File: config.mk
export PLATFORM = ihp-sg13g2
export DESIGN_NAME = crack_scheduler_flat
export DESIGN_NICKNAME = d
export VERILOG_FILES = /design/src/rtl/crack_pkg.sv /design/src/rtl/crack_scheduler_if.sv /design/src/rtl/rr_arbiter.sv /design/src/rtl/crack_scheduler.sv /design/src/flat_wrapper.sv
export SDC_FILE = /design/constraint.sdc
export NUM_CORES = 1
export LEC_CHECK = 0
export ABC_AREA = 1
export BUFFER_PORTS_ARGS = -buffer_cell sg13g2_buf_2
export CAP_MARGIN = 20
export CORE_AREA = 25 25 149 152
export DETAILED_ROUTE_END_ITERATION = 8
export DIE_AREA = 0 0 174 177
export PLACE_DENSITY_LB_ADDON = 0.08
export SLEW_MARGIN = 25
export SYNTH_ARGS = -nofsm -noshare
export SYNTH_HDL_FRONTEND = slang
export SYNTH_SLANG_ARGS = --single-unit
File: constraint.sdc
create_clock -name clk -period 5.55 [get_ports clk]
set_input_delay 1.11 -clock clk [delete_from_list [all_inputs] [get_ports clk]]
set_output_delay 1.11 -clock clk [all_outputs]
set_load 0.05 [all_outputs]
File: src/rtl/crack_pkg.sv
// Shared constants, state encoding and helpers for the RC4 key-space crack scheduler.
package crack_pkg;

    localparam int          DEF_NUM_CORES  = 4;
    localparam int          DEF_KEY_W      = 24;
    localparam logic [23:0] DEF_KEY_LIMIT  = 24'h3FFFFF;
    localparam int          DEF_CHUNK_SIZE = 4096;

    typedef logic [1:0] state_t;

    localparam state_t ST_IDLE      = 2'd0;
    localparam state_t ST_RUN       = 2'd1;
    localparam state_t ST_FOUND     = 2'd2;
    localparam state_t ST_EXHAUSTED = 2'd3;

    // Index width that stays legal for a single-core build.
    function automatic int idx_width(input int n);
        return (n > 1) ? $clog2(n) : 1;
    endfunction

endpackage

File: src/rtl/crack_scheduler_if.sv
// Scheduler <-> cracking-core bus: work requests and hits in, chunk grants and abort out.
interface crack_scheduler_if #(
    parameter int NUM_CORES = 4,
    parameter int KEY_W     = 24
);
    logic [NUM_CORES-1:0]       work_req;
    logic [NUM_CORES-1:0]       core_hit;
    logic [NUM_CORES*KEY_W-1:0] core_hit_key;
    logic [NUM_CORES-1:0]       grant;
    logic [KEY_W-1:0]           grant_base;
    logic [KEY_W-1:0]           grant_last;
    logic                       stop;

    modport master (
        input  work_req, core_hit, core_hit_key,
        output grant, grant_base, grant_last, stop
    );

    modport slave (
        output work_req, core_hit, core_hit_key,
        input  grant, grant_base, grant_last, stop
    );
endinterface

File: src/rtl/rr_arbiter.sv
// Combinational round-robin picker: first requester at or after ptr wins; one-hot gnt plus its index.
module rr_arbiter
    import crack_pkg::*;
#(
    parameter int N     = DEF_NUM_CORES,
    parameter int IDX_W = idx_width(N)
) (
    input  logic [N-1:0]     req,
    input  logic [IDX_W-1:0] ptr,
    output logic [N-1:0]     gnt,
    output logic [IDX_W-1:0] index
);

    logic             found;
    logic [IDX_W-1:0] cand;
    int               sum;

    always_comb begin
        gnt   = '0;
        index = '0;
        found = 1'b0;
        cand  = '0;
        sum   = 0;
        for (int i = 0; i < N; i++) begin
            sum  = (int'(ptr) + i) % N;
            cand = IDX_W'(sum);
            if (!found && req[cand]) begin
                found     = 1'b1;
                gnt[cand] = 1'b1;
                index     = cand;
            end
        end
    end

endmodule

File: src/rtl/crack_scheduler.sv
// Hands out KEY chunks to RC4 cores round-robin, one registered grant per cycle, until a hit or key-space exhaustion.
// Optional CRACK_SCHED_PERF_EN adds a saturating grants_issued counter cleared on each start.
module crack_scheduler
    import crack_pkg::*;
#(
    parameter int               NUM_CORES  = DEF_NUM_CORES,
    parameter int               KEY_W      = DEF_KEY_W,
    parameter logic [KEY_W-1:0] KEY_LIMIT  = DEF_KEY_LIMIT,
    parameter int               CHUNK_SIZE = DEF_CHUNK_SIZE,
    localparam int              IDX_W      = idx_width(NUM_CORES)
) (
    input  logic                clk,
    input  logic                reset,
    input  logic                start,
    crack_scheduler_if.master   cores,
    output logic                busy,
    output logic                success,
    output logic                total_failure,
    output logic [KEY_W-1:0]    secret_key,
    output logic [IDX_W-1:0]    winner
`ifdef CRACK_SCHED_PERF_EN
    ,
    output logic [31:0]         grants_issued
`endif
);

    localparam logic [KEY_W:0] LIMIT_X = {1'b0, KEY_LIMIT};
    localparam logic [KEY_W:0] CHUNK_X = (KEY_W+1)'(CHUNK_SIZE);
    localparam logic [KEY_W:0] ONE_X   = (KEY_W+1)'(1);

    state_t               state;
    logic [KEY_W:0]       next_base;
    logic [NUM_CORES-1:0] outstanding;
    logic [NUM_CORES-1:0] work_req_q;
    logic [IDX_W-1:0]     rr_ptr;

    logic [NUM_CORES-1:0] req_rise;
    logic [NUM_CORES-1:0] eligible;
    logic [NUM_CORES-1:0] arb_gnt;
    logic [IDX_W-1:0]     arb_idx;
    logic [IDX_W-1:0]     ptr_next;
    logic [KEY_W:0]       chunk_end;
    logic [KEY_W-1:0]     last_clip;
    logic                 any_hit;
    logic                 space_left;
    logic                 grant_now;
    logic                 restart;
    logic [IDX_W-1:0]     hit_idx;
    logic [KEY_W-1:0]     hit_key;

    // A rising work_req means the core finished its previous chunk.
    assign req_rise   = cores.work_req & ~work_req_q;
    assign eligible   = cores.work_req & ~outstanding;
    assign any_hit    = |cores.core_hit;
    // next_base carries an extra bit so stepping past KEY_LIMIT never wraps to 0.
    assign space_left = (next_base <= LIMIT_X);
    assign chunk_end  = next_base + CHUNK_X - ONE_X;
    assign last_clip  = (chunk_end > LIMIT_X) ? KEY_LIMIT : chunk_end[KEY_W-1:0];
    assign grant_now  = (state == ST_RUN) && !any_hit && space_left && (|arb_gnt);
    assign restart    = start && (state != ST_RUN);
    assign ptr_next   = (arb_idx == IDX_W'(NUM_CORES-1)) ? '0 : arb_idx + 1'b1;
    assign busy       = (state == ST_RUN);

    rr_arbiter #(
        .N     (NUM_CORES),
        .IDX_W (IDX_W)
    ) u_arb (
        .req   (eligible),
        .ptr   (rr_ptr),
        .gnt   (arb_gnt),
        .index (arb_idx)
    );

    // Lowest-index hitting core wins simultaneous hits.
    always_comb begin
        hit_idx = '0;
        hit_key = '0;
        for (int i = NUM_CORES-1; i >= 0; i--) begin
            if (cores.core_hit[i]) begin
                hit_idx = IDX_W'(i);
                hit_key = cores.core_hit_key[i*KEY_W +: KEY_W];
            end
        end
    end

    always_ff @(posedge clk or posedge reset) begin
        if (reset) begin
            state            <= ST_IDLE;
            next_base        <= '0;
            outstanding      <= '0;
            work_req_q       <= '0;
            rr_ptr           <= '0;
            cores.grant      <= '0;
            cores.grant_base <= '0;
            cores.grant_last <= '0;
            cores.stop       <= 1'b0;
            success          <= 1'b0;
            total_failure    <= 1'b0;
            secret_key       <= '0;
            winner           <= '0;
        end else begin
            cores.grant <= '0;
            work_req_q  <= cores.work_req;
            if (restart) begin
                state         <= ST_RUN;
                next_base     <= '0;
                outstanding   <= '0;
                rr_ptr        <= '0;
                cores.stop    <= 1'b0;
                success       <= 1'b0;
                total_failure <= 1'b0;
            end else if (state == ST_RUN) begin
                outstanding <= (outstanding & ~req_rise) | (grant_now ? arb_gnt : '0);
                if (any_hit) begin
                    state      <= ST_FOUND;
                    success    <= 1'b1;
                    cores.stop <= 1'b1;
                    secret_key <= hit_key;
                    winner     <= hit_idx;
                end else if (!space_left && (outstanding == '0)) begin
                    state         <= ST_EXHAUSTED;
                    total_failure <= 1'b1;
                    cores.stop    <= 1'b1;
                end
                if (grant_now) begin
                    cores.grant      <= arb_gnt;
                    cores.grant_base <= next_base[KEY_W-1:0];
                    cores.grant_last <= last_clip;
                    next_base        <= next_base + CHUNK_X;
                    rr_ptr           <= ptr_next;
                end
            end
        end
    end

`ifdef CRACK_SCHED_PERF_EN
    always_ff @(posedge clk or posedge reset) begin
        if (reset) begin
            grants_issued <= '0;
        end else if (restart) begin
            grants_issued <= '0;
        end else if (grant_now && (grants_issued != '1)) begin
            grants_issued <= grants_issued + 32'd1;
        end
    end
`endif

endmodule

File: src/flat_wrapper.sv
// flat-port wrapper written by rule: the top's interface ports become plain ports
module crack_scheduler_flat import crack_pkg::*;
#(
    parameter int               NUM_CORES  = DEF_NUM_CORES,
    parameter int               KEY_W      = DEF_KEY_W,
    parameter logic [KEY_W-1:0] KEY_LIMIT  = DEF_KEY_LIMIT,
    parameter int               CHUNK_SIZE = DEF_CHUNK_SIZE,
    localparam int              IDX_W      = idx_width(NUM_CORES)
)
  (clk, reset, start, busy, success, total_failure, secret_key, winner, cores_work_req, cores_core_hit, cores_core_hit_key, cores_grant, cores_grant_base, cores_grant_last, cores_stop);
  crack_scheduler_if #(.NUM_CORES(NUM_CORES), .KEY_W(KEY_W)) cores_i ();
  input  logic clk;
  input  logic reset;
  input  logic start;
  output logic busy;
  output logic success;
  output logic total_failure;
  output logic [KEY_W-1:0] secret_key;
  output logic [IDX_W-1:0] winner;
  input wire logic [$bits(cores_i.work_req)-1:0] cores_work_req;
  input wire logic [$bits(cores_i.core_hit)-1:0] cores_core_hit;
  input wire logic [$bits(cores_i.core_hit_key)-1:0] cores_core_hit_key;
  output wire logic [$bits(cores_i.grant)-1:0] cores_grant;
  output wire logic [$bits(cores_i.grant_base)-1:0] cores_grant_base;
  output wire logic [$bits(cores_i.grant_last)-1:0] cores_grant_last;
  output wire logic [$bits(cores_i.stop)-1:0] cores_stop;
  assign cores_i.work_req = cores_work_req;
  assign cores_i.core_hit = cores_core_hit;
  assign cores_i.core_hit_key = cores_core_hit_key;
  assign cores_grant = cores_i.grant;
  assign cores_grant_base = cores_i.grant_base;
  assign cores_grant_last = cores_i.grant_last;
  assign cores_stop = cores_i.stop;
  crack_scheduler #(.NUM_CORES(NUM_CORES), .KEY_W(KEY_W), .KEY_LIMIT(KEY_LIMIT), .CHUNK_SIZE(CHUNK_SIZE)) u_core (.clk(clk), .reset(reset), .start(start), .cores(cores_i), .busy(busy), .success(success), .total_failure(total_failure), .secret_key(secret_key), .winner(winner));
endmodule
-- Yosys cells after proc, flatten, opt, wreduce, memory -nomap -nowiden
Cells that the tools add are included.
- add/subtract/negate cells: 6
- $lt $le $gt $ge: 10
- equal/unequal tests: 4
- muxes and demuxes: 62
- bitwise operators: 11
- reductions and logical operators: 31
- operator list (kind ; number):
    $mux 24 ; 5
    $mux 25 ; 3
    $mux 4 ; 9
    $mux 2 ; 16
    $add 25x13->25 const B ; 1
    $gt 25x22->1 const B ; 1
    $le 25x22->1 const B ; 1
    $sub 25x1->25 const B ; 1
    $mux 1 ; 21
    $or 4x4->4 ; 4
    $and 4x4->4 ; 3
    $logic_and 1x1->1 ; 12
    $lt 2x3->1 const B ; 4
    $not 4->4 ; 3
    $reduce_and 3->1 ; 3
    $bmux 1 s2 ; 4
    $demux 1 s2 ; 4
    $ge 2x1->1 const B ; 4
    $reduce_bool 2->1 ; 4
    $reduce_or 4->1 ; 2
    $reduce_and 2->1 ; 3
    $logic_not 1->1 ; 5
    $add 2x1->2 const B ; 2
    $add 2x2->2 const B ; 2
    other kinds (7) ; 7
- register bits after elaboration: 118
- input port bits: 107
- output and inout bits: 82
- word-level logic and storage cells: 137

-- Longest topological paths before layout
Gate-level depths: netlist of the first run.
- word-level depth: 20
- mapped depth: 17
- mapped depth without buffers: 17

-- Hierarchy
Synthesis of the first run repeated with hierarchy kept, for this count alone.
- cell total of the unflattened synthesis: 600
- area, all modules: 8214.7 µm²
- modules (own cells, without submodules) (module ; times used ; cells each ; area each (µm²) ; seq. area each (µm²)):
    crack_scheduler ; 1 ; 523 ; 7510.7 ; 3919.1
    rr_arbiter ; 1 ; 77 ; 704.0 ; 0.0

-- Least setup slack after synthesis of the first run
No wires, ideal clock.
- path kind: input port to flip-flop
- start: in cores_work_req[0]
- end: reg u_core.next_base[15]
- arrival: 2122 ps
- data required time: 5421 ps
- setup slack: 3299 ps
- stages on the path: 16
- buffers on the path: 2
- cell sequence: inv_1 > nor2_1 > nand2_1 > nand2_1 > nand2_1 > nand2_1 > nand3_1 > nand2_2 > nand3_1 > nand2_1 > nor2b_2 > a21oi_2 > buf_8 > buf_8 > nand3_1 > o21ai_1
- cells in the longest elaborated chain, start to end: 17
- ends and longest elaborated chain (what ; line ; RTL):
    start: declaration ; flat_wrapper.sv:20 ; input wire logic [$bits(cores_i.work_req)-1:0] cores_work_req;
    $and 4x4->4 (*) ; crack_scheduler.sv:53 ; assign eligible = cores.work_req & ~outstanding;
    $bmux 1 s2 ; rr_arbiter.sv:27 ; if (!found && req[cand]) begin
    $mux 1 (implied by the code) ; rr_arbiter.sv:27 ;
    $mux 1 ; rr_arbiter.sv:27 ;
    $logic_not 1->1 ; rr_arbiter.sv:27 ;
    $logic_and 1x1->1 ; rr_arbiter.sv:27 ;
    $mux 1 ; rr_arbiter.sv:27 ;
    $logic_not 1->1 ; rr_arbiter.sv:27 ;
    $logic_and 1x1->1 ; rr_arbiter.sv:27 ;
    $mux 1 ; rr_arbiter.sv:27 ;
    $logic_not 1->1 ; rr_arbiter.sv:27 ;
    $logic_and 1x1->1 ; rr_arbiter.sv:27 ;
    $mux 4 (*) ; rr_arbiter.sv:27 ;
    $reduce_or 4->1 (*) ; crack_scheduler.sv:59 ; assign grant_now = (state == ST_RUN) && !any_hit && space_left && (|arb_gnt);
    $logic_and 1x1->1 (*) ; crack_scheduler.sv:59 ;
    $reduce_bool 2->1 (no line) (*) ; -- ;
    $reduce_and 2->1 (no line) (*) ; -- ;
    end signal: assignment ; crack_scheduler.sv:129 ; next_base <= next_base + CHUNK_X;
    end: declaration ; crack_scheduler.sv:32 ; logic [KEY_W:0] next_base;
Mark *: on every way between the ends. The rest lies on a longest branch, timed or not. The select of a mux whose other input is x is not followed.
A chain may end at the register's enable or synchronous reset.

-- Worst setup path after layout of the first run
- start: in cores_work_req[0]
- end: reg, netlist name u_core.cores.grant_last[16]
- cells in the longest elaborated chain, start to end: 16
- ends and longest elaborated chain (what ; line):
    $and 4x4->4 (*) ; crack_scheduler.sv:53
    $bmux 1 s2 ; rr_arbiter.sv:27
    $mux 1 (implied by the code) ; rr_arbiter.sv:27
    $mux 1 ; rr_arbiter.sv:27
    $logic_not 1->1 ; rr_arbiter.sv:27
    $logic_and 1x1->1 ; rr_arbiter.sv:27
    $mux 1 ; rr_arbiter.sv:27
    $logic_not 1->1 ; rr_arbiter.sv:27
    $logic_and 1x1->1 ; rr_arbiter.sv:27
    $mux 1 ; rr_arbiter.sv:27
    $logic_not 1->1 ; rr_arbiter.sv:27
    $logic_and 1x1->1 ; rr_arbiter.sv:27
    $mux 4 (*) ; rr_arbiter.sv:27
    $reduce_or 4->1 (*) ; crack_scheduler.sv:59
    $logic_and 1x1->1 (*) ; crack_scheduler.sv:59
    $reduce_and 3->1 (no line) (*) ; --
Marks and branches as above.

==> impl_metrics.csv, run 1 <==
group,metric,value,unit
power_and_ir_drop,clkPwrFrac,0.157,
timing,relSlewSlack,0.9099,
power_and_ir_drop,netSwitchingFraction,0.3576,
synthesis,yosys_register_bits,80,
synthesis,synth-xor-area-share,0.01054,
timing,drv_fanout,1,
global_route,grt_usage,0.08770,
timing,fin_skew,3.211,ps
detailed_routing,via_per_inst,5.481,
floorplanning,die_y,177,um
setup_path,r2r-end,"u_core.cores.grant_last[16]",
synthesis,ys_warn_count,1,
power_and_ir_drop,power.density,226.1,mW/mm^2
synthesis,ys_seq_area_frac,0.4745,
timing,rsz0062_at_grt,"no",
floorplanning,initial_utilization,0.5368,
floorplanning,rows,33,
clocking,numCtsBuffers,17,
synthesis,syn_area,0.008261,mm^2
placed_design,pre_cts_ws,2619,ps
setup_path,worstPathRequired,5750,ps
power_and_ir_drop,power_switching,0.0008209,W
global_route,antenna_found_initial,0,
synthesis,syn_area_per_cell,13.68,um^2
power_and_ir_drop,power_frac_comb,0.374,
detailed_routing,antenna_left,0,
detailed_routing,wl_per_cell,25.03,um
worst_hold_path,hold_depth,1,
synthesis,synth_cells,604,
clocking,cts_root_buffer,"buf_4",
worst_hold_path,min_from,"u_core.cores.grant_base[23]",
detailed_routing,dr_total_vias,4401,
layout,insertedDiodeCount,0,
detailed_routing,wl,20.10,mm
synthesis,synth-simple-area-share,0.2379,
timing,fin_crit,2620,ps
clocking,cts.sinks,80,
flow_run,cap_viol_max_count,0,
floorplanning,taps,0,
synthesis,synth-compound-area-share,0.1242,
timing,report.final.slew_viol_count,0,
power_and_ir_drop,p_int,0.001474,W
global_route,grt_pass1_wl,30.75,mm
worst_hold_path,whs_endpoint,"u_core.cores.grant_base[23]",
detailed_routing,first_pass_iters,4,
layout,fin_nets,912,
clocking,clkSlewWorstSetupHoldPaths,30,ps
timing,tightest_slew,226.0,ps
timing,final.period_utilization,0.4721,
setup_path,reg2regPathDepth,15,
clocking,cts_hold_buf,0,
setup_path,critical_path_class,"input port to flop",
layout,syn2layout_area_growth,22.93,%
placed_design,dpl.hpwl,16.91,mm
detailed_routing,drc,0,
timing,setup_viol,0,
setup_path,crit_fanout,8,
timing,worst_slack,2930,ps
outcome,status,"complete, but fails checks",
clocking,cts_resized,0,
timing,setup_tns,0,ps
synthesis,synth_comb_area_leader,"simple AND/OR/NAND/NOR gates",
layout,layout.cells.most_common,"buf_2",
synthesis,synth_cell_types,27,
floorplanning,die-area,0.03080,mm^2
timing,fmax,381.7,MHz
setup_path,arrival,2820,ps
setup_path,crit_start,"cores_work_req[0]",
layout,mostFrequentLayoutCells,"buf_2 (174), inv_1 (128), nand3_1 (95)",
power_and_ir_drop,peakVddDrop,3.070,mV
placed_design,portBuffers,174,
clocking,cts_setup_buffers,0,
global_route,grt.overflow.total,0,
worst_hold_path,hold_class,"flop to flop",
detailed_routing,drtIter0Drc,259,
layout,drive_above_1_share,0.2765,
floorplanning,die_w,174,um
clocking,clkLatencyLatePin,330,ps
global_route,grt_pass1_vias,4546,
clocking,cts_buffer_depth,2,
floorplanning,design.portCount,189,
timing,hold_viol_final,0,
setup_path,endpoint_kind,"flop",
synthesis,synth_mux_area_frac,0,
setup_path,rrSetupSlack,3340,ps
placed_design,place_congestion,0.6050,
layout,fillers,832,
outcome,violations,"max-fanout violations",
global_route,grt_max_degree,17,
floorplanning,core_area,0.01539,mm^2
clocking,cts_tree,"built",
power_and_ir_drop,cellLeakagePower,377.8,nW
power_and_ir_drop,pwr-share-seq,0.470,
setup_path,r2r_start,"u_core.rr_ptr[0]",
clocking,htreeDepth,4,
setup_path,startpoint_type,"input port",
[flip-flops by register name, summed over array words and instances, names as in the netlist, 2 cells and up]
name / count
u_core.cores.grant_base: 12
u_core.winner: 2
u_core.work_req_q: 4
u_core.rr_ptr: 2
u_core.secret_key: 24
u_core.cores.grant: 4
u_core.outstanding: 4
u_core.next_base: 13
u_core.cores.grant_last: 11
u_core.state: 2
[power by group through the flow]
stage / clock [W] / combinational, W / sequential, W
2_1_floorplan: 0 / 0.000333 / 0.00136
3_5_place_dp: 0 / 0.000871 / 0.00109
6_report: 0.000360 / 0.000858 / 0.00108
3_3_place_gp: 0 / 0.000858 / 0.00108
4_1_cts: 0.000366 / 0.000871 / 0.00108
5_1_grt: 0.000389 / 0.000924 / 0.00109
[cells in the mapped netlist, drive strengths merged]
cell    number  area [um^2]
a21o         4        50.80
a21oi       13        123.4
a22oi       25        271.2
buf         54        526.2
dfrbpq      80         3919
inv        131        729.4
nand2       85        678.6
nand2b       3        27.22
nand3       95        861.8
nand3b       1        12.70
nor2        27        206.8
nor2b        7        74.39
nor3         7        92.53
nor4         1        10.89
o21ai       64        580.6
tielo        1        7.258
xnor2        6        87.09
[routing by layer]
layer | track usage | wire length [um]
Metal5 | 0 | 1
Metal3 | 0.1456 | 9521
Metal4 | 0 | 372
Metal2 | 0.2129 | 10210
[worst max-delay path, stage by stage]
cell     delay, ps
buf_2           70
inv_1           30
nor2_1          90
nand2_1         80
nand2_1         60
nand2_1         60
nand2_1         70
nand3_1        140
nand2_2         70
nand3_1        110
nand2_1         60
nor2b_2         50
a21oi_2        100
buf_1          170
buf_1          210
buf_1          220
nand2_2         80
o21ai_1         50
[per-stage QoR]
step	area (um^2)	hold slack, ps	power, W	util	std cells
floorplan	8355	256.8	0.001690	-	617
global placement	9763	266.5	0.001942	0.6345	786
detailed placement	9763	270.1	0.001957	0.6345	786
CTS	10160	278.3	0.002319	0.6599	803
global route	10160	281.7	0.002406	0.6599	803
finish	10160	278.9	0.002296	0.6599	803
[cell type report]
cell class,instances,area [um^2],share of cell area
clock buffer,17,391.9,0.03859
inverter,131,729.4,0.07182
multi-input combinational,338,3079,0.3032
sequential,80,3919,0.3859
tie,14,101.6,0.01001
timing repair buffer,223,1934,0.1905
[worst max-delay path by stage]
stage	slack [ps]	endpoint	cells after the start
detailed placement	2620	u_core.cores.grant_last[16]	18
global placement	2720	u_core.cores.grant_base[13]	18
CTS	2960	u_core.cores.grant_last[16]	18
floorplan	2840	u_core.cores.grant[0]	1
global route	2740	u_core.cores.grant_last[19]	18
finish	2930	u_core.cores.grant_last[16]	18
[kinds of logic (layout without fill, tap and decap cells)]
kind of cell / Yosys count / after routing
other: 1 / 14
and+or+nand+nor: 226 / 226
DFF: 80 / 80
xor gates and xnor gates: 6 / 6
buffers and inverters: 185 / 371
AOI/OAI and AO/OA: 106 / 106
Note: power is estimated with default switching activity, not from simulation.
==> inputs of run 2 (changes only) <==
--- a/config.mk
+++ b/config.mk
@@ -8,9 +8,9 @@
 export ABC_AREA = 1
 export BUFFER_PORTS_ARGS = -buffer_cell sg13g2_buf_2
 export CAP_MARGIN = 20
-export CORE_AREA = 25 25 149 152
+export CORE_AREA = 25 25 154 157
 export DETAILED_ROUTE_END_ITERATION = 8
-export DIE_AREA = 0 0 174 177
+export DIE_AREA = 0 0 179 182
 export PLACE_DENSITY_LB_ADDON = 0.08
 export SLEW_MARGIN = 25
 export SYNTH_ARGS = -nofsm -noshare
==> constraint.sdc (replaced) <==
create_clock -name clk -period 2.7 [get_ports clk]
set_input_delay 0.54 -clock clk [delete_from_list [all_inputs] [get_ports clk]]
set_output_delay 0.54 -clock clk [all_outputs]
set_load 0.05 [all_outputs]
==> impl_metrics.csv, run 2 (same netlist as run 1, synthesis figures left out) <==
group,metric,value,unit
timing,hold_ws,273.5,ps
flow_run,cap_viol_max_count,0,
floorplanning,core_area,0.01647,mm^2
timing,rsz0062_at_grt,"no",
global_route,antenna_found_initial,0,
clocking,cts.sinks,80,
detailed_routing,metal2_length,9.772,mm
power_and_ir_drop,power.density,462.9,mW/mm^2
setup_path,cpMaxStageDelayCell,"dfrbpq_1",
detailed_routing,dr_total_vias,4242,
detailed_routing,wl_metal4,315,um
placed_design,place_area,0.009771,mm^2
floorplanning,taps,0,
global_route,grt_pass1_vias,4508,
setup_path,max_stage_delay,240,ps
setup_path,crit_fanout,8,
floorplanning,design.portCount,189,
power_and_ir_drop,power,0.004704,W
power_and_ir_drop,cellLeakagePower,441.6,nW
timing,report.final.slew_viol_count,0,
setup_path,endpoint_kind,"flop",
clocking,numCtsBuffers,17,
timing,final.period_utilization,0.8129,
worst_hold_path,hold_class,"flop to flop",
clocking,cts_tree,"built",
clocking,clkSlewWorstSetupHoldPaths,30,ps
timing,tightest_slew,228.9,ps
floorplanning,die_w,179,um
clocking,cts_resized,0,
clocking,cts_root_buffer,"buf_4",
clocking,cts_setup_buffers,0,
timing,fin_crit,2195,ps
setup_path,cp_top_family,"simple AND/OR/NAND/NOR gates",
timing,setup_tns,0,ps
detailed_routing,wl,19.60,mm
setup_path,rrSetupSlack,510,ps
detailed_routing,dr_wl_metal3,9.516,mm
layout,insertedDiodeCount,0,
setup_path,worstPathRequired,2890,ps
floorplanning,die_y,182,um
global_route,grt_pass1_wl,29.59,mm
detailed_routing,wl_per_cell,24.38,um
setup_path,crit_top_cell,"nand2_2",
placed_design,dpl.hpwl,16.71,mm
outcome,violations,"max-fanout violations",
detailed_routing,drc,0,
detailed_routing,antenna_left,0,
placed_design,portBuffers,174,
floorplanning,die-area,0.03258,mm^2
global_route,grt.overflow.total,0,
floorplanning,rows,34,
clocking,cts_hold_buf,0,
power_and_ir_drop,peakVddDrop,25.68,mV
layout,drive_above_1_share,0.2761,
layout,largest_reg_flops,24,
timing,fin_skew,3.017,ps
global_route,grt_max_degree,17,
global_route,grt_usage,0.08109,
setup_path,critical_path_class,"flop to flop",
layout,fin_nets,913,
layout,layout.cells.most_common,"buf_2",
layout,largest_register,"u_core.secret_key",
timing,fmax,455.6,MHz
clocking,htreeDepth,4,
setup_path,critPathBufInv,4,
timing,setup_viol,0,
setup_path,crit_path_cell_trace,"buf_1 -> inv_8 -> buf_1 -> nand3_1 -> nand2_1 -> nand2_1 -> nand2_2 -> nor2_1 -> nand2_2 -> nor2_1 -> nor3_2 -> nor2b_2 -> nand2_2 -> nand2_2 -> buf_1 -> nand2_2 -> o21ai_1",
detailed_routing,via_per_inst,5.276,
layout,mostFrequentLayoutCells,"buf_2 (174), inv_1 (128), nand3_1 (95)",
detailed_routing,drtIter0Drc,201,
detailed_routing,first_pass_iters,4,
timing,hold_viol_final,0,
placed_design,place_congestion,0.5936,
outcome,status,"complete, but fails checks",
layout,largestRegisters,"u_core.secret_key x24, u_core.next_base x13, u_core.cores.grant_base x12",
clocking,clkLatencyLatePin,330,ps
timing,drv_fanout,1,
layout,final_cell_area,0.01016,mm^2
timing,relSlewSlack,0.9087,
setup_path,startpoint_type,"flop",
clocking,cts_buffer_depth,2,
floorplanning,initial_utilization,0.5015,
layout,syn2layout_area_growth,23.02,%
setup_path,arrival,2380,ps
[run 2: worst paths after layout]
path,cells after the start,endpoint,startpoint
setup / recovery,17,u_core.next_base[22],u_core.rr_ptr[0]
hold / removal,1,u_core.cores.grant_base[22],u_core.cores.grant_base[22]
setup reg to reg,17,u_core.next_base[22],u_core.rr_ptr[0]
hold reg to reg,1,u_core.cores.grant_base[22],u_core.cores.grant_base[22]
max in group asynchronous,5,u_core.cores.grant_last[20],reset
min in group asynchronous,2,u_core.secret_key[2],reset
[run 2: through the flow]
stage	worst slack, ps	utilization	cells
3_5_place_dp	524.1	0.5932	787
2_1_floorplan	564.2	-	617
6_report	505.1	0.6170	804
3_3_place_gp	614.2	0.5932	787
4_1_cts	523.0	0.6170	804
5_1_grt	271.1	0.6170	804
[run 2: report_power, final]
part	total, W	switching, W	internal (W)
logic	0.00176	0.00128	0.000482
registers	0.00221	0.000111	0.00210
clock network	0.000729	0.000283	0.000446
total	0.00470	0.00167	0.00303
[run 2: area by class of cell]
cell class              instances  area [um^2]
fillers                       926         6309
flip-flops and latches         80         3919
multi-input cells             338         3079
repair buffers                224         1941
tie cells                      14        101.6
clock buffers                  17        391.9
inverters                     131        729.4
[run 2: metal layers]
metal / part of all wire / global-route usage
Metal4: 0.016 / 0
Metal5: 0 / 0
Metal2: 0.50 / 0.1870
Metal3: 0.49 / 0.1411
[run 2: worst reg2reg max path: stages, from the launching register on]
cell and delay, ps:
dfrbpq_1 240, buf_1 180, inv_8 40, buf_1 180, nand3_1 150, nand2_1 80, nand2_1 70, nand2_2 60
nor2_1 50, nand2_2 50, nor2_1 40, nor3_2 90, nor2b_2 160, nand2_2 90, nand2_2 70, buf_1 190
nand2_2 190, o21ai_1 130
==> inputs of run 3 (changes only) <==
==> constraint.sdc (replaced) <==
create_clock -name clk -period 2.1 [get_ports clk]
set_input_delay 0.42 -clock clk [delete_from_list [all_inputs] [get_ports clk]]
set_output_delay 0.42 -clock clk [all_outputs]
set_load 0.05 [all_outputs]
==> impl_metrics.csv, run 3 (same netlist as run 1, synthesis figures left out) <==
group,metric,value,unit
outcome,status,"complete, but fails checks",
outcome,violations,"max-fanout violations",
placed_design,place_area,0.009821,mm^2
setup_path,cp.depth,12,
detailed_routing,dr_total_vias,4242,
clocking,cts_resized,0,
global_route,antenna_found_initial,0,
worst_hold_path,hold_class,"input port to flop",
setup_path,critPathBufInv,2,
layout,mostFrequentLayoutCells,"buf_2 (178), inv_1 (128), nand3_1 (95)",
detailed_routing,first_pass_iters,4,
clocking,cts_hold_buf,0,
clocking,cts_root_buffer,"buf_4",
placed_design,place_congestion,0.6003,
clocking,cts_buffer_depth,2,
placed_design,dpl.hpwl,16.81,mm
setup_path,startpoint_type,"flop",
layout,largest_register,"u_core.secret_key",
setup_path,critical_path_class,"flop to flop",
timing,drv_fanout,1,
timing,fin_crit,1824,ps
global_route,grt_usage,0.08248,
clocking,cts_tree,"built",
worst_hold_path,whs_endpoint,"u_core.work_req_q[0]",
clocking,clkSlewWorstSetupHoldPaths,30,ps
layout,syn2layout_area_growth,23.63,%
setup_path,worstPathRequired,2310,ps
power_and_ir_drop,peakVddDrop,5.365,mV
placed_design,portBuffers,174,
detailed_routing,via_per_inst,5.237,
global_route,grt_max_degree,17,
floorplanning,initial_utilization,0.5015,
setup_path,cpMaxStageDelayCell,"dfrbpq_1",
timing,rsz0062_at_grt,"no",
setup_path,r2r_start,"u_core.rr_ptr[0]",
floorplanning,core_area,0.01647,mm^2
layout,layout.cells.most_common,"buf_2",
setup_path,endpoint_kind,"flop",
placed_design,pre_cts_ws,142.1,ps
flow_run,cap_viol_max_count,0,
timing,fin_skew,4.073,ps
setup_path,rrSetupSlack,280,ps
layout,largestRegisters,"u_core.secret_key x24, u_core.next_base x13, u_core.cores.grant_base x12",
detailed_routing,drc,0,
power_and_ir_drop,cellLeakagePower,436.6,nW
setup_path,r2r-end,"u_core.cores.grant_base[14]",
clocking,htreeDepth,4,
layout,seq_area,0.003919,mm^2
layout,drive_above_1_share,0.2790,
setup_path,reg2regPathDepth,12,
layout,fillers,948,
floorplanning,die-area,0.03258,mm^2
floorplanning,rows,34,
timing,setup_tns,0,ps
timing,hold_viol_final,0,
layout,insertedDiodeCount,0,
layout,multi_input_area,0.003079,mm^2
timing,tightest_slew,226.0,ps
clocking,cts.sinks,80,
setup_path,max_stage_delay,310,ps
global_route,grt_pass1_wl,30.05,mm
timing,worst_slack,276.1,ps
power_and_ir_drop,power.density,591.7,mW/mm^2
timing,fmax,548.3,MHz
clocking,clkLatencyLatePin,330,ps
detailed_routing,drtIter0Drc,203,
setup_path,arrival,2030,ps
timing,relSlewSlack,0.9099,
layout,largest_reg_flops,24,
timing,final.period_utilization,0.8685,
layout,final_cell_area,0.01021,mm^2
global_route,grt_pass1_vias,4586,
global_route,grt.overflow.total,0,
timing,report.final.slew_viol_count,0,
clocking,cts_setup_buffers,0,
clocking,numCtsBuffers,17,
setup_path,crit_path_cell_trace,"xnor2_1 -> nand3_1 -> nand2_2 -> nand3_1 -> nand2_2 -> nand3_1 -> nand2_2 -> nor2_2 -> a21oi_2 -> buf_2 -> buf_1 -> o21ai_1",
floorplanning,design.portCount,189,
setup_path,crit_fanout,8,
layout,fin_nets,919,
floorplanning,die_w,179,um
detailed_routing,antenna_left,0,
setup_path,cp_top_family,"simple AND/OR/NAND/NOR gates",
worst_hold_path,min_from,"cores_work_req[0]",
timing,setup_viol,0,
detailed_routing,wl,19.73,mm
floorplanning,taps,0,
detailed_routing,wl_per_cell,24.36,um
floorplanning,die_y,182,um
worst_hold_path,hold_depth,1,
run 3: changes by cell type in the layout (fill, tap and decap cells not counted):
cell	delta
buf_2	+4
buf_1	+2
run 3: routing by layer:
layer   global-route usage  part of all wire  up-vias  wire length (um)
Metal1                   -                 -     2358                 -
Metal2              0.1894              0.50     1846              9906
Metal3              0.1437              0.49       38              9659
Metal4           0.0005470            0.0083        0               164
Metal5                   0                 0        -                 0
run 3: through the flow:
step / utilization / cells / hold WS (ps) / total power, W
floorplan: - / 617 / 256.8 / 0.004466
global placement: 0.5963 / 793 / 265.0 / 0.005126
detailed placement: 0.5963 / 793 / 272.3 / 0.005154
CTS: 0.6201 / 810 / 175.6 / 0.006112
global route: 0.6201 / 810 / 164.7 / 0.006360
finish: 0.6201 / 810 / 197.5 / 0.006043
run 3: layout make-up:
cell class                      count  area share
Sequential cell                    80      0.3837
Multi-Input combinational cell    338      0.3015
Timing Repair Buffer              230      0.1951
Inverter                          131     0.07142
Clock buffer                       17     0.03837
Tie cell                           14    0.009948
run 3: worst max-delay path by stage:
stage               slack, ps                           to               from
finish                    280  u_core.cores.grant_base[14]   u_core.rr_ptr[0]
global route               80  u_core.cores.grant_base[14]   u_core.rr_ptr[0]
CTS                       290  u_core.cores.grant_last[14]   u_core.rr_ptr[0]
detailed placement        140  u_core.cores.grant_last[14]  cores_work_req[0]
global placement          210  u_core.cores.grant_base[15]  cores_work_req[0]
floorplan                  80        u_core.cores.grant[0]              reset
run 3: power breakdown:
| group | switching [W] | total, W | internal (W) |
|---|---|---|---|
| logic | 0.00163 | 0.00225 | 0.000625 |
| registers | 0.000144 | 0.00285 | 0.00270 |
| clock network | 0.000372 | 0.000945 | 0.000573 |
| total | 0.00214 | 0.00604 | 0.00390 |
